$ cat config.mk
export PLATFORM = asap7
export DESIGN_NAME = pixel_output_fifo_flat
export DESIGN_NICKNAME = d
export VERILOG_FILES = /design/src/rtl/gpu_pipe_pkg.sv /design/src/rtl/pixel_output_fifo_if.sv /design/src/rtl/pixel_fifo_mem.sv /design/src/rtl/pixel_output_fifo.sv /design/src/flat_wrapper.sv
export SDC_FILE = /design/constraint.sdc
export NUM_CORES = 1
export LEC_CHECK = 0
export BUFFER_PORTS_ARGS = -buffer_cell BUFx2_ASAP7_75t_R
export CAP_MARGIN = 15
export CORE_AREA = 1 1 24.7 29.7
export CORNER = BC
export DETAILED_ROUTE_END_ITERATION = 10
export DIE_AREA = 0 0 25.7 30.7
export PLACE_DENSITY = 0.79
export SKIP_LAST_GASP = 1
export SYNTH_ARGS = -nofsm -noshare
export SYNTH_HDL_FRONTEND = slang
export SYNTH_SLANG_ARGS = --single-unit
$ cat constraint.sdc
# times in ps, capacitances in fF
create_clock -name clk_pipe -period 360 [get_ports clk_pipe]
set_clock_uncertainty 10 [all_clocks]
set_input_delay 36 -clock clk_pipe [delete_from_list [all_inputs] [get_ports clk_pipe]]
set_output_delay 36 -clock clk_pipe [all_outputs]
set_load 0.5 [all_outputs]
$ cat src/rtl/gpu_pipe_pkg.sv
// Types and constants shared by the GPU pixel pipeline blocks.
package gpu_pipe_pkg;

    localparam int unsigned RGB_W   = 24;
    localparam int unsigned COORD_W = 11;

    typedef logic [RGB_W-1:0]   rgb888_t;
    typedef logic [COORD_W-1:0] screen_coord_t;

    localparam rgb888_t PIXEL_TRANSPARENT_BLACK = 24'h000000;

endpackage

$ cat src/rtl/pixel_output_fifo_if.sv
// Palette-stage push side and HDMI pop side of the pixel output FIFO.
interface pixel_output_fifo_if
    import gpu_pipe_pkg::*;
#(
    parameter int unsigned DEPTH  = 16,
    parameter int unsigned ADDR_W = $clog2(DEPTH)
);

    logic            inValid;
    logic            pixelFound;
    rgb888_t         pipeReadData;
    screen_coord_t   xPosition;
    screen_coord_t   yPosition;
    logic            pixelReq;
    rgb888_t         outData;
    logic            outValid;
    logic            pipeStall;
    logic            fifoEmpty;
    logic            fifoFull;
    logic [ADDR_W:0] count;
    logic            overflow;
    logic            underflow;

    modport master (
        output inValid, pixelFound, pipeReadData, xPosition, yPosition, pixelReq,
        input  outData, outValid, pipeStall, fifoEmpty, fifoFull, count, overflow, underflow
    );

    modport slave (
        input  inValid, pixelFound, pipeReadData, xPosition, yPosition, pixelReq,
        output outData, outValid, pipeStall, fifoEmpty, fifoFull, count, overflow, underflow
    );

endinterface

$ cat src/rtl/pixel_fifo_mem.sv
// DEPTH x 24 pixel storage: synchronous write, asynchronous read.
module pixel_fifo_mem
    import gpu_pipe_pkg::*;
#(
    parameter int unsigned DEPTH  = 16,
    parameter int unsigned ADDR_W = $clog2(DEPTH)
) (
    input  logic              clk,
    input  logic              we,
    input  logic [ADDR_W-1:0] waddr,
    input  rgb888_t           wdata,
    input  logic [ADDR_W-1:0] raddr,
    output rgb888_t           rdata
);

    rgb888_t mem [DEPTH];

    always_ff @(posedge clk) begin
        if (we) mem[waddr] <= wdata;
    end

    assign rdata = mem[raddr];

endmodule

$ cat src/rtl/pixel_output_fifo.sv
// Pixel output FIFO: drops transparent and repeated-coordinate results,
// buffers the first opaque layer per position, pops one pixel per request.
module pixel_output_fifo
    import gpu_pipe_pkg::*;
#(
    parameter int unsigned DEPTH  = 16,
    parameter int unsigned ADDR_W = $clog2(DEPTH)
) (
    input  logic clk_pipe,
    input  logic rst,
    pixel_output_fifo_if.slave bus
);

    localparam int unsigned CNT_W = ADDR_W + 1;

    logic [ADDR_W-1:0] wr_ptr;
    logic [ADDR_W-1:0] rd_ptr;
    logic [CNT_W-1:0]  count_q;
    logic [CNT_W-1:0]  count_next;
    logic              last_valid;
    screen_coord_t     last_x;
    screen_coord_t     last_y;
    rgb888_t           out_data;
    logic              out_valid;
    logic              pipe_stall;
    logic              overflow_q;
    logic              underflow_q;
    rgb888_t           rd_data;

    logic repeat_hit;
    logic qual_push;
    logic pop_ok;
    logic push_ok;
    logic is_empty;
    logic is_full;

    assign is_empty = (count_q == '0);
    assign is_full  = (count_q == CNT_W'(DEPTH));

    // Push/pop qualification; a pop frees a slot so a full FIFO can still accept.
    always_comb begin
        repeat_hit = last_valid && (bus.xPosition == last_x) && (bus.yPosition == last_y);
        qual_push  = bus.inValid && bus.pixelFound && !repeat_hit;
        pop_ok     = bus.pixelReq && !is_empty;
        push_ok    = qual_push && (!is_full || pop_ok);
        count_next = count_q + CNT_W'(push_ok) - CNT_W'(pop_ok);
    end

    pixel_fifo_mem #(
        .DEPTH  (DEPTH),
        .ADDR_W (ADDR_W)
    ) u_mem (
        .clk   (clk_pipe),
        .we    (push_ok),
        .waddr (wr_ptr),
        .wdata (bus.pipeReadData),
        .raddr (rd_ptr),
        .rdata (rd_data)
    );

    always_ff @(posedge clk_pipe or negedge rst) begin
        if (!rst) begin
            wr_ptr      <= '0;
            rd_ptr      <= '0;
            count_q     <= '0;
            last_valid  <= 1'b0;
            last_x      <= '0;
            last_y      <= '0;
            out_data    <= PIXEL_TRANSPARENT_BLACK;
            out_valid   <= 1'b0;
            pipe_stall  <= 1'b0;
            overflow_q  <= 1'b0;
            underflow_q <= 1'b0;
        end else begin
            count_q    <= count_next;
            pipe_stall <= (count_next >= CNT_W'(DEPTH - 2));
            if (qual_push) begin
                last_valid <= 1'b1;
                last_x     <= bus.xPosition;
                last_y     <= bus.yPosition;
                if (!push_ok) overflow_q <= 1'b1;
            end
            if (push_ok) wr_ptr <= wr_ptr + ADDR_W'(1);
            if (bus.pixelReq) begin
                out_valid <= pop_ok;
                out_data  <= pop_ok ? rd_data : PIXEL_TRANSPARENT_BLACK;
                if (pop_ok) rd_ptr <= rd_ptr + ADDR_W'(1);
                else        underflow_q <= 1'b1;
            end
        end
    end

    assign bus.outData   = out_data;
    assign bus.outValid  = out_valid;
    assign bus.pipeStall = pipe_stall;
    assign bus.fifoEmpty = is_empty;
    assign bus.fifoFull  = is_full;
    assign bus.count     = count_q;
    assign bus.overflow  = overflow_q;
    assign bus.underflow = underflow_q;

endmodule

$ cat src/flat_wrapper.sv
// flat-port wrapper written by rule: the top's interface ports become plain ports
module pixel_output_fifo_flat import gpu_pipe_pkg::*;
#(
    parameter int unsigned DEPTH  = 16,
    parameter int unsigned ADDR_W = $clog2(DEPTH)
)
  (clk_pipe, rst, bus_inValid, bus_pixelFound, bus_pipeReadData, bus_xPosition, bus_yPosition, bus_pixelReq, bus_outData, bus_outValid, bus_pipeStall, bus_fifoEmpty, bus_fifoFull, bus_count, bus_overflow, bus_underflow);
  pixel_output_fifo_if #(.DEPTH(DEPTH), .ADDR_W(ADDR_W)) bus_i ();
  input  logic clk_pipe;
  input  logic rst;
  input wire logic [$bits(bus_i.inValid)-1:0] bus_inValid;
  input wire logic [$bits(bus_i.pixelFound)-1:0] bus_pixelFound;
  input wire logic [$bits(bus_i.pipeReadData)-1:0] bus_pipeReadData;
  input wire logic [$bits(bus_i.xPosition)-1:0] bus_xPosition;
  input wire logic [$bits(bus_i.yPosition)-1:0] bus_yPosition;
  input wire logic [$bits(bus_i.pixelReq)-1:0] bus_pixelReq;
  output wire logic [$bits(bus_i.outData)-1:0] bus_outData;
  output wire logic [$bits(bus_i.outValid)-1:0] bus_outValid;
  output wire logic [$bits(bus_i.pipeStall)-1:0] bus_pipeStall;
  output wire logic [$bits(bus_i.fifoEmpty)-1:0] bus_fifoEmpty;
  output wire logic [$bits(bus_i.fifoFull)-1:0] bus_fifoFull;
  output wire logic [$bits(bus_i.count)-1:0] bus_count;
  output wire logic [$bits(bus_i.overflow)-1:0] bus_overflow;
  output wire logic [$bits(bus_i.underflow)-1:0] bus_underflow;
  assign bus_i.inValid = bus_inValid;
  assign bus_i.pixelFound = bus_pixelFound;
  assign bus_i.pipeReadData = bus_pipeReadData;
  assign bus_i.xPosition = bus_xPosition;
  assign bus_i.yPosition = bus_yPosition;
  assign bus_i.pixelReq = bus_pixelReq;
  assign bus_outData = bus_i.outData;
  assign bus_outValid = bus_i.outValid;
  assign bus_pipeStall = bus_i.pipeStall;
  assign bus_fifoEmpty = bus_i.fifoEmpty;
  assign bus_fifoFull = bus_i.fifoFull;
  assign bus_count = bus_i.count;
  assign bus_overflow = bus_i.overflow;
  assign bus_underflow = bus_i.underflow;
  pixel_output_fifo #(.DEPTH(DEPTH), .ADDR_W(ADDR_W)) u_core (.clk_pipe(clk_pipe), .rst(rst), .bus(bus_i));
endmodule
==> reports/metrics.sh, run 1 <==
OUTCOME='complete, no violations'
GR-TOTAL-OVERFLOW=0
CTSHTREEMAXLEVEL=1
POSTSYNTHREGISTERBITS=448
SWITCHING_POWER_mW=3.17
RR_STARTPOINT='u_core.last_x[9]'
TIMING_MAX_TRANSITION_VIOLATIONS_FINAL=0
CRITICAL_PATH_PEAK_FANOUT=55
YS.WARNINGS.COUNT=1
CTSLONGESTPATHBUFFERS=3
CLOCKPOWERSHARE=0.147
DESIGN.PORTCOUNT=86
TOTAL_DIE_AREA_UM2=789
TIGHTESTPINTRANSITION_PS=198
DR.PASS1.ITERS=4
SYNTH_AREA_LEADERS='DFFHQNx1 (35%), AO21x1 (12%), AND3x1 (7.9%), DFFASRHQNx1 (7.6%), OA211x2 (6.5%)'
LEAKAGEPOWER_nW=205
VIAS_IN_THE_FIRST_GLOBAL_ROUTE=21701
WORST-ENDPOINT-ARRIVAL_PS=404
SYNTH_TOP_AREA_FRAC=0.349
FIRST_ITER_VIOLATIONS=739
STARTPOINT_TYPES='flip-flop'
REGTOREGSETUPSLACK_PS=12
PWR-SHARE-COMB=0.441
FLOORPLAN.INITIALDENSITY=0.474
TIMING.CRITICAL_PATH.TO_TYPE='flip-flop'
FINALWEIGHTEDCONGESTION=0.604
DRC=0
SHARE_SEQ_OF_TOTAL_POWER=0.413
DIE-HEIGHT_UM=30.7
GRT_FIRST_PASS_WIRELENGTH_UM=12400
POWER.SWITCHING_FRACTION=0.333
HPWL_REPORTED_AT_THE_END_OF_DETAILED_PLACEMENT_UM=4980
POSTSYNTHAREAPERCELL_UM2=0.126
POST_ROUTE_CELLS_DRIVE_ABOVE_1_SHARE=0.257
STD_CELL_ROWS=106
CTS_HOLD_BUFFERS=133
IO_BUFFERS=85
ANT_NETS=0
IRDROPWORSTVDD_mV=9.13
YS_SEQ_AREA_FRAC=0.425
SYNTH_TOP_AREA_CELL='DFFHQNx1'
SYNTHTOPCELLSBYCOUNT='AO21x1 (423), DFFHQNx1 (384), INVx1 (358)'
MAX_CLOCK_FREQ_MHz=2870
GR-USAGE-ALL-LAYERS=0.124
PERIOD_NEEDED_PS=348
GRT_SETUP_UNREPAIRED='false'
WIRE_PER_INST_UM=2.87
DETAILROUTE.VIA_COUNT=24496
WORSTPATHREQUIRED_PS=416
DIE_X_UM=25.7
TRITONCTS_CLOCK_TREE='built'
YOSYS.CELL_COUNT.TOP_TYPE='AO21x1'
ASYNC_RESET_FF_FRAC=0.143
WORSTSETUPSTARTPOINT='u_core.last_x[9]'
CLOCK_SINK_COUNT=448
MAX-SLEW-MARGIN-REL=0.382
TOTALNEGATIVESETUPSLACK_PS=0
GRT_START_MAX_NET_PINS=109
YS_DOMINANT_REG_CELL='DFFHQNx1'
SYNTH.DISTINCT_CELLS=44
POST_CTS.REPAIR.SETUP_BUFFERS=0
WORST_R2R_ENDPOINT='u_core.u_mem.mem[8][8]'
ROUTED_WIRELENGTH_UM=8400
CELLPOWERDENSITY_nW_PER_UM2=27700
FINAL-HOLD-VIOLATION-COUNT=0
WORST_HOLD_PATH_TYPE='in2reg'
FINALNETCOUNT=2755
POST_SYNTH_INSTANCE_AREA_UM2=321
WORSTSETUPPATHTYPE='reg2reg'
R2R.WORST_PATH.CELLS=9
FINISH_STAGE_SETUP_VIOLS=0
CLK_ROOT_BUFFER_CELL='BUFx8'
NUMCTSBUFFERS=22
SYN-INSTANCE-COUNT=2550
FLOW.AREA_GROWTH_FROM_SYNTHESIS_PCT=7.04
CAP_VIOLATIONS=0
POWER_REPORT.INTERNAL_TOTAL_mW=6.34
WORST_SETUP_HOLD_PATH_CLK_SLEW_PS=18
SETUP.WORST_PATH.END='u_core.u_mem.mem[8][8]'
INSERTION_DELAY_PS=75
DESIGN.CORE.AREA_UM2=677
VIASPERCELL=8.36
DP_CELLS=2753
CELLS_RESIZED_BY_POST_CTS_REPAIR=0
LAYOUT_WORST_PATH_CYCLE_SHARE=0.967
FINISH.CELL_COUNT_WITHOUT_FILLERS=2931
ANTENNA_CELLS=0
==> power groups by stage <==
stage | Clock, mW | Combinational, mW | Sequential, mW
floorplan | 0 | 3.63 | 3.91
global placement | 0 | 4.00 | 3.98
detailed placement | 0 | 4.05 | 3.99
CTS | 1.38 | 4.11 | 3.93
global route | 1.43 | 4.32 | 3.96
finish | 1.39 | 4.19 | 3.92
==> how the worst min path moves through the flow <==
stage                         startpoint                 endpoint  slack [ps]  depth (start not counted)
floorplan                            rst      u_core.bus.count[0]           9                          0
global placement     u_core.bus.overflow      u_core.bus.overflow          27                          1
detailed placement   u_core.bus.overflow      u_core.bus.overflow          27                          1
CTS                  bus_pipeReadData[6]   u_core.u_mem.mem[4][6]       0.006                          4
global route        bus_pipeReadData[16]  u_core.u_mem.mem[5][16]         0.1                          3
finish               bus_pipeReadData[5]   u_core.u_mem.mem[3][5]           3                          3
==> cell families (layout without fill, tap and decap cells) <==
| logic type | after synthesis | in the layout | share of synthesized area |
|---|---|---|---|
| other cells | 1 | 64 | 0.000136 |
| flops | 448 | 448 | 0.425 |
| xor+xnor | 24 | 24 | 0.0123 |
| fa+ha+maj | 1 | 1 | 0.000637 |
| simple gates | 615 | 615 | 0.176 |
| compound gates | 867 | 867 | 0.273 |
| buf+inv | 594 | 700 | 0.112 |
==> critical path: stages, from the launching register on <==
cell	delay, ps
DFFASRHQNx1	50
XNOR2x1	19
OR4x1	28
OR4x1	27
OR4x2	35
BUFx6f	22
BUFx6f	28
BUFx6f	23
AND3x1	28
AO21x2	18
==> final cells by class <==
class / instances / area (um2)
Fill cell: 3091 / 334
Tie cell: 64 / 2.80
Sequential cell: 448 / 136
Multi-Input combinational cell: 1507 / 148
Clock inverter: 9 / 0.948
Tap cell: 212 / 6.18
Clock buffer: 31 / 8.88
Inverter: 360 / 15.8
Timing Repair Buffer: 300 / 24.0
==> through the flow <==
stage           util  hold WS [ps]  power, mW  setup WS, ps  instance area [um2]
6_report       0.507          2.98       9.50          11.9                  343
5_1_grt        0.507         0.136       9.71          19.3                  343
4_1_cts        0.507       0.00646       9.42          37.2                  343
3_5_place_dp   0.478          27.4       8.05          43.6                  323
3_3_place_gp   0.478          27.2       7.98          45.9                  323
2_1_floorplan      -          9.10       7.54          6.30                  323
==> cells in the final DEF, fill, tap and decap left out, types with 64 or more instances in the layout <==
cell / n
AND3x1: 289
AO21x1: 423
DFFASRHQNx1: 64
AO21x2: 85
OA211x2: 180
INVx1: 358
BUFx2: 224
AOI21x1: 120
NAND2x1: 182
DFFHQNx1: 384
TIEHIx1: 64
==> metal layers <==
layer,routed length [um],vias to the layer above,track usage,part of all wire
M7,0,-,0,0
M6,1,0,0,0.00012
M5,288,2,0.0280,0.034
M4,1300,241,0.0307,0.15
M3,4250,2270,0.269,0.51
M2,2560,13184,0.275,0.30
M1,-,8799,-,-
==> sequential cells by signal (all words and copies together) (netlist names), 4 cells and up <==
register and count:
u_core.bus.outData 24, u_core.last_y 11, u_core.rd_ptr 4, u_core.bus.count 5
u_core.wr_ptr 4, u_core.u_mem.mem 384, u_core.last_x 11
Power figures use the tool's default switching activity.
==> inputs of run 2 (changes only) <==
- clock period: 360 -> 320 ps (I/O delays scaled with it)
==> reports/metrics.sh, run 2 (synthesis gave the netlist of run 1 again) <==
OUTCOME='complete, but fails checks'  # was complete, no violations
VIOLATIONS='negative setup slack'
STARTPOINT_TYPES='flip-flop'  # unchanged
CLOCK_SINK_COUNT=448  # unchanged
WORST_HOLD_STARTPOINT='bus_pipeReadData[1]'  # was bus_pipeReadData[5]
WORSTSETUPSTARTPOINT='u_core.last_y[3]'  # was u_core.last_x[9]
LAYOUT.CELLS.MOST_COMMON_LIST='AO21x1 (423), DFFHQNx1 (384), INVx1 (358)'  # unchanged
ANT_NETS=0  # unchanged
TIMING.CRITICAL_PATH.SLOWEST_STAGE_CELL='DFFASRHQNx1'  # unchanged
DIE-HEIGHT_UM=30.7  # unchanged
WORST_HOLD_PATH_TYPE='in2reg'  # unchanged
DIE_X_UM=25.7  # unchanged
CRITICAL_PATH.N_BUFFERS_INVERTERS=3  # unchanged
REGMOSTFLOPS='u_core.u_mem.mem'  # unchanged
WORST_HOLD_SLACK_PS=1.42  # was 2.98 ps
ANTENNA_CELLS=0  # unchanged
FLOW.AREA_GROWTH_FROM_SYNTHESIS_PCT=7.57  # was 7.04%
LAYOUT.CELLS.MOST_COMMON='AO21x1'  # unchanged
STD_CELL_ROWS=106  # unchanged
HOLD_PATH_END='u_core.u_mem.mem[14][1]'  # was u_core.u_mem.mem[3][5]
NUMCTSBUFFERS=23  # was 22
FINALNETCOUNT=2777  # was 2755
TIGHTESTPINTRANSITION_PS=162  # was 198 ps
TOTAL_DIE_AREA_UM2=789  # unchanged
R2R.WORST_PATH.CELLS=9  # unchanged
IO_BUFFERS=85  # unchanged
TIMING_MAX_TRANSITION_VIOLATIONS_FINAL=0  # unchanged
REGTOREGSETUPSLACK_PS=-6  # was 12 ps
CLK_ROOT_BUFFER_CELL='BUFx8'  # unchanged
VIAS_IN_THE_FIRST_GLOBAL_ROUTE=21554  # was 21701
DETAILROUTE.VIA_COUNT=24246  # was 24496
INSERTION_DELAY_PS=75  # about the same
FINISH_STAGE_SETUP_VIOLS=15  # was 0
LAYOUT_WORST_PATH_CYCLE_SHARE=1.02  # was 0.967
GRT_START_MAX_NET_PINS=131  # was 109
FLOORPLAN.INITIALDENSITY=0.474  # unchanged
DESIGN.CORE.AREA_UM2=677  # unchanged
CAP_VIOLATIONS=0  # unchanged
CRITICAL_PATH_PEAK_FANOUT=40  # was 55
MULTI_INPUT_AREA_UM2=148  # about the same
WIRE_PER_INST_UM=2.75  # was 2.87 um
CTSLONGESTPATHBUFFERS=3  # unchanged
PEAK_PER_STAGE_DELAY_ON_THE_CRITICAL_PATH_PS=51  # was 50 ps
DR.PASS1.ITERS=6  # was 4
MAX_CLOCK_FREQ_MHz=3070  # was 2870 MHz
FINALWEIGHTEDCONGESTION=0.585  # was 0.604
GR-TOTAL-OVERFLOW=0  # unchanged
FINAL-HOLD-VIOLATION-COUNT=0  # unchanged
CELLPOWERDENSITY_nW_PER_UM2=30800  # was 27700 nW/um2
CRITICAL-PATH-TOP-CELL-BY-COUNT='BUFx6f'  # unchanged
CRITICAL-PATH-TOP-DELAY-FAMILY='simple AND/OR/NAND/NOR gates'  # unchanged
WORSTPATHREQUIRED_PS=376  # was 416 ps
DP_CELLS=2767  # was 2753
NUMBER_OF_FLIP_FLOPS_UNDER_THE_LARGEST_REGISTER_NAME=384  # unchanged
FIRST_ITER_VIOLATIONS=751  # was 739
HPWL_REPORTED_AT_THE_END_OF_DETAILED_PLACEMENT_UM=4940  # was 4980 um
TIMING.CRITICAL_PATH.TO_TYPE='flip-flop'  # unchanged
SETUP_WS_PS=-5.69  # was 11.9 ps
WORSTSETUPPATHTYPE='reg2reg'  # unchanged
MAX-SLEW-MARGIN-REL=0.494  # was 0.382
TRITONCTS_CLOCK_TREE='built'  # unchanged
FINAL-SEQ-AREA_UM2=136  # unchanged
POST_ROUTE_CELLS_DRIVE_ABOVE_1_SHARE=0.263  # was 0.257
DRC=0  # unchanged
DESIGN.PORTCOUNT=86  # unchanged
WORST_R2R_ENDPOINT='u_core.u_mem.mem[7][4]'  # was u_core.u_mem.mem[8][8]
NUM-FILL-CELLS=3084  # was 3091
SERIES_OF_CELL_INSTANCES_ALONG_THE_CRITICAL_PATH='XNOR2x1 -> OR5x1 -> OR4x1 -> OR4x2 -> BUFx3 -> BUFx6f -> BUFx6f -> AND3x1 -> AO21x2'  # was XNOR2x1 -> OR4x1 -> OR4x1 -> OR4x2 -> BUFx6f -> BUFx6f -> BUFx6f -> AND3x1 -> AO21x2
WORST_SETUP_HOLD_PATH_CLK_SLEW_PS=18  # about the same
WORST-ENDPOINT-ARRIVAL_PS=382  # was 404 ps
RR_STARTPOINT='u_core.last_y[3]'  # was u_core.last_x[9]
CELLS_RESIZED_BY_POST_CTS_REPAIR=0  # unchanged
GRT_SETUP_UNREPAIRED='false'  # unchanged
ROUTED_WIRELENGTH_UM=8130  # was 8400 um
IRDROPWORSTVDD_mV=10.4  # was 9.13 mV
PERIOD_NEEDED_PS=326  # was 348 ps
VIASPERCELL=8.21  # was 8.36
LEAKAGEPOWER_nW=207  # was 205 nW
GRT_FIRST_PASS_WIRELENGTH_UM=12000  # was 12400 um
GR-USAGE-ALL-LAYERS=0.119  # was 0.124
WORSTHOLDPATHCELLS=4  # was 3
CTSHTREEMAXLEVEL=1  # unchanged
FINISH.CELL_COUNT_WITHOUT_FILLERS=2952  # was 2931
[run 2: layout make-up]
| cell class | instances | area share |
|---|---|---|
| tie | 64 | 0.00812 |
| inverter | 360 | 0.0457 |
| multi-input combinational | 1507 | 0.430 |
| sequential | 448 | 0.395 |
| timing repair buffer | 321 | 0.0759 |
| tap | 212 | 0.0179 |
| clock buffer | 35 | 0.0252 |
| clock inverter | 5 | 0.00178 |
[run 2: where the power goes]
group	switching, mW	internal, mW	total, mW	leakage (nW)
clock network	0.749	0.765	1.51	8.80
logic	2.21	2.52	4.72	131
registers	0.580	3.81	4.39	67.3
total	3.53	7.09	10.6	207
[run 2: per-layer routing]
metal	global-route usage	wire, um
M7	0	0
M6	0	0
M5	0.0214	231
M4	0.0254	1200
M3	0.267	4200
M2	0.262	2500
[run 2: worst register-to-register path, stage by stage (launching register included)]
cell         delay, ps
DFFASRHQNx1         51
XNOR2x1             19
OR5x1               32
OR4x1               26
OR4x2               31
BUFx3               20
BUFx6f              21
BUFx6f              53
AND3x1              39
AO21x2              18
[run 2: how the worst max path moves through the flow]
stage / depth (start not counted) / endpoint / slack, ps
after floorplan: 13 / u_core.bus.pipeStall / -11
after global placement: 9 / u_core.u_mem.mem[15][5] / 22
after detailed placement: 9 / u_core.u_mem.mem[15][5] / 20
after CTS: 9 / u_core.u_mem.mem[8][8] / 13
after global routing: 9 / u_core.u_mem.mem[7][5] / 0.3
final: 9 / u_core.u_mem.mem[7][4] / -6
[run 2: per-stage QoR]
step	total power, mW	utilization	instance area (um2)	worst slack, ps	setup TNS, ps
2_1_floorplan	8.48	-	324	-11.2	-11.2
3_3_place_gp	8.99	0.480	325	22.3	0
3_5_place_dp	9.07	0.480	325	20.1	0
4_1_cts	10.6	0.510	345	13.2	0
5_1_grt	10.9	0.510	345	0.302	0
6_report	10.6	0.510	345	-5.69	-45.1
[run 2: repair_timing]
item / in CTS / in global routing
hold buffers: 145 / 0
setup buffers: 0 / 0
hold endpoints to repair: 446 / 0
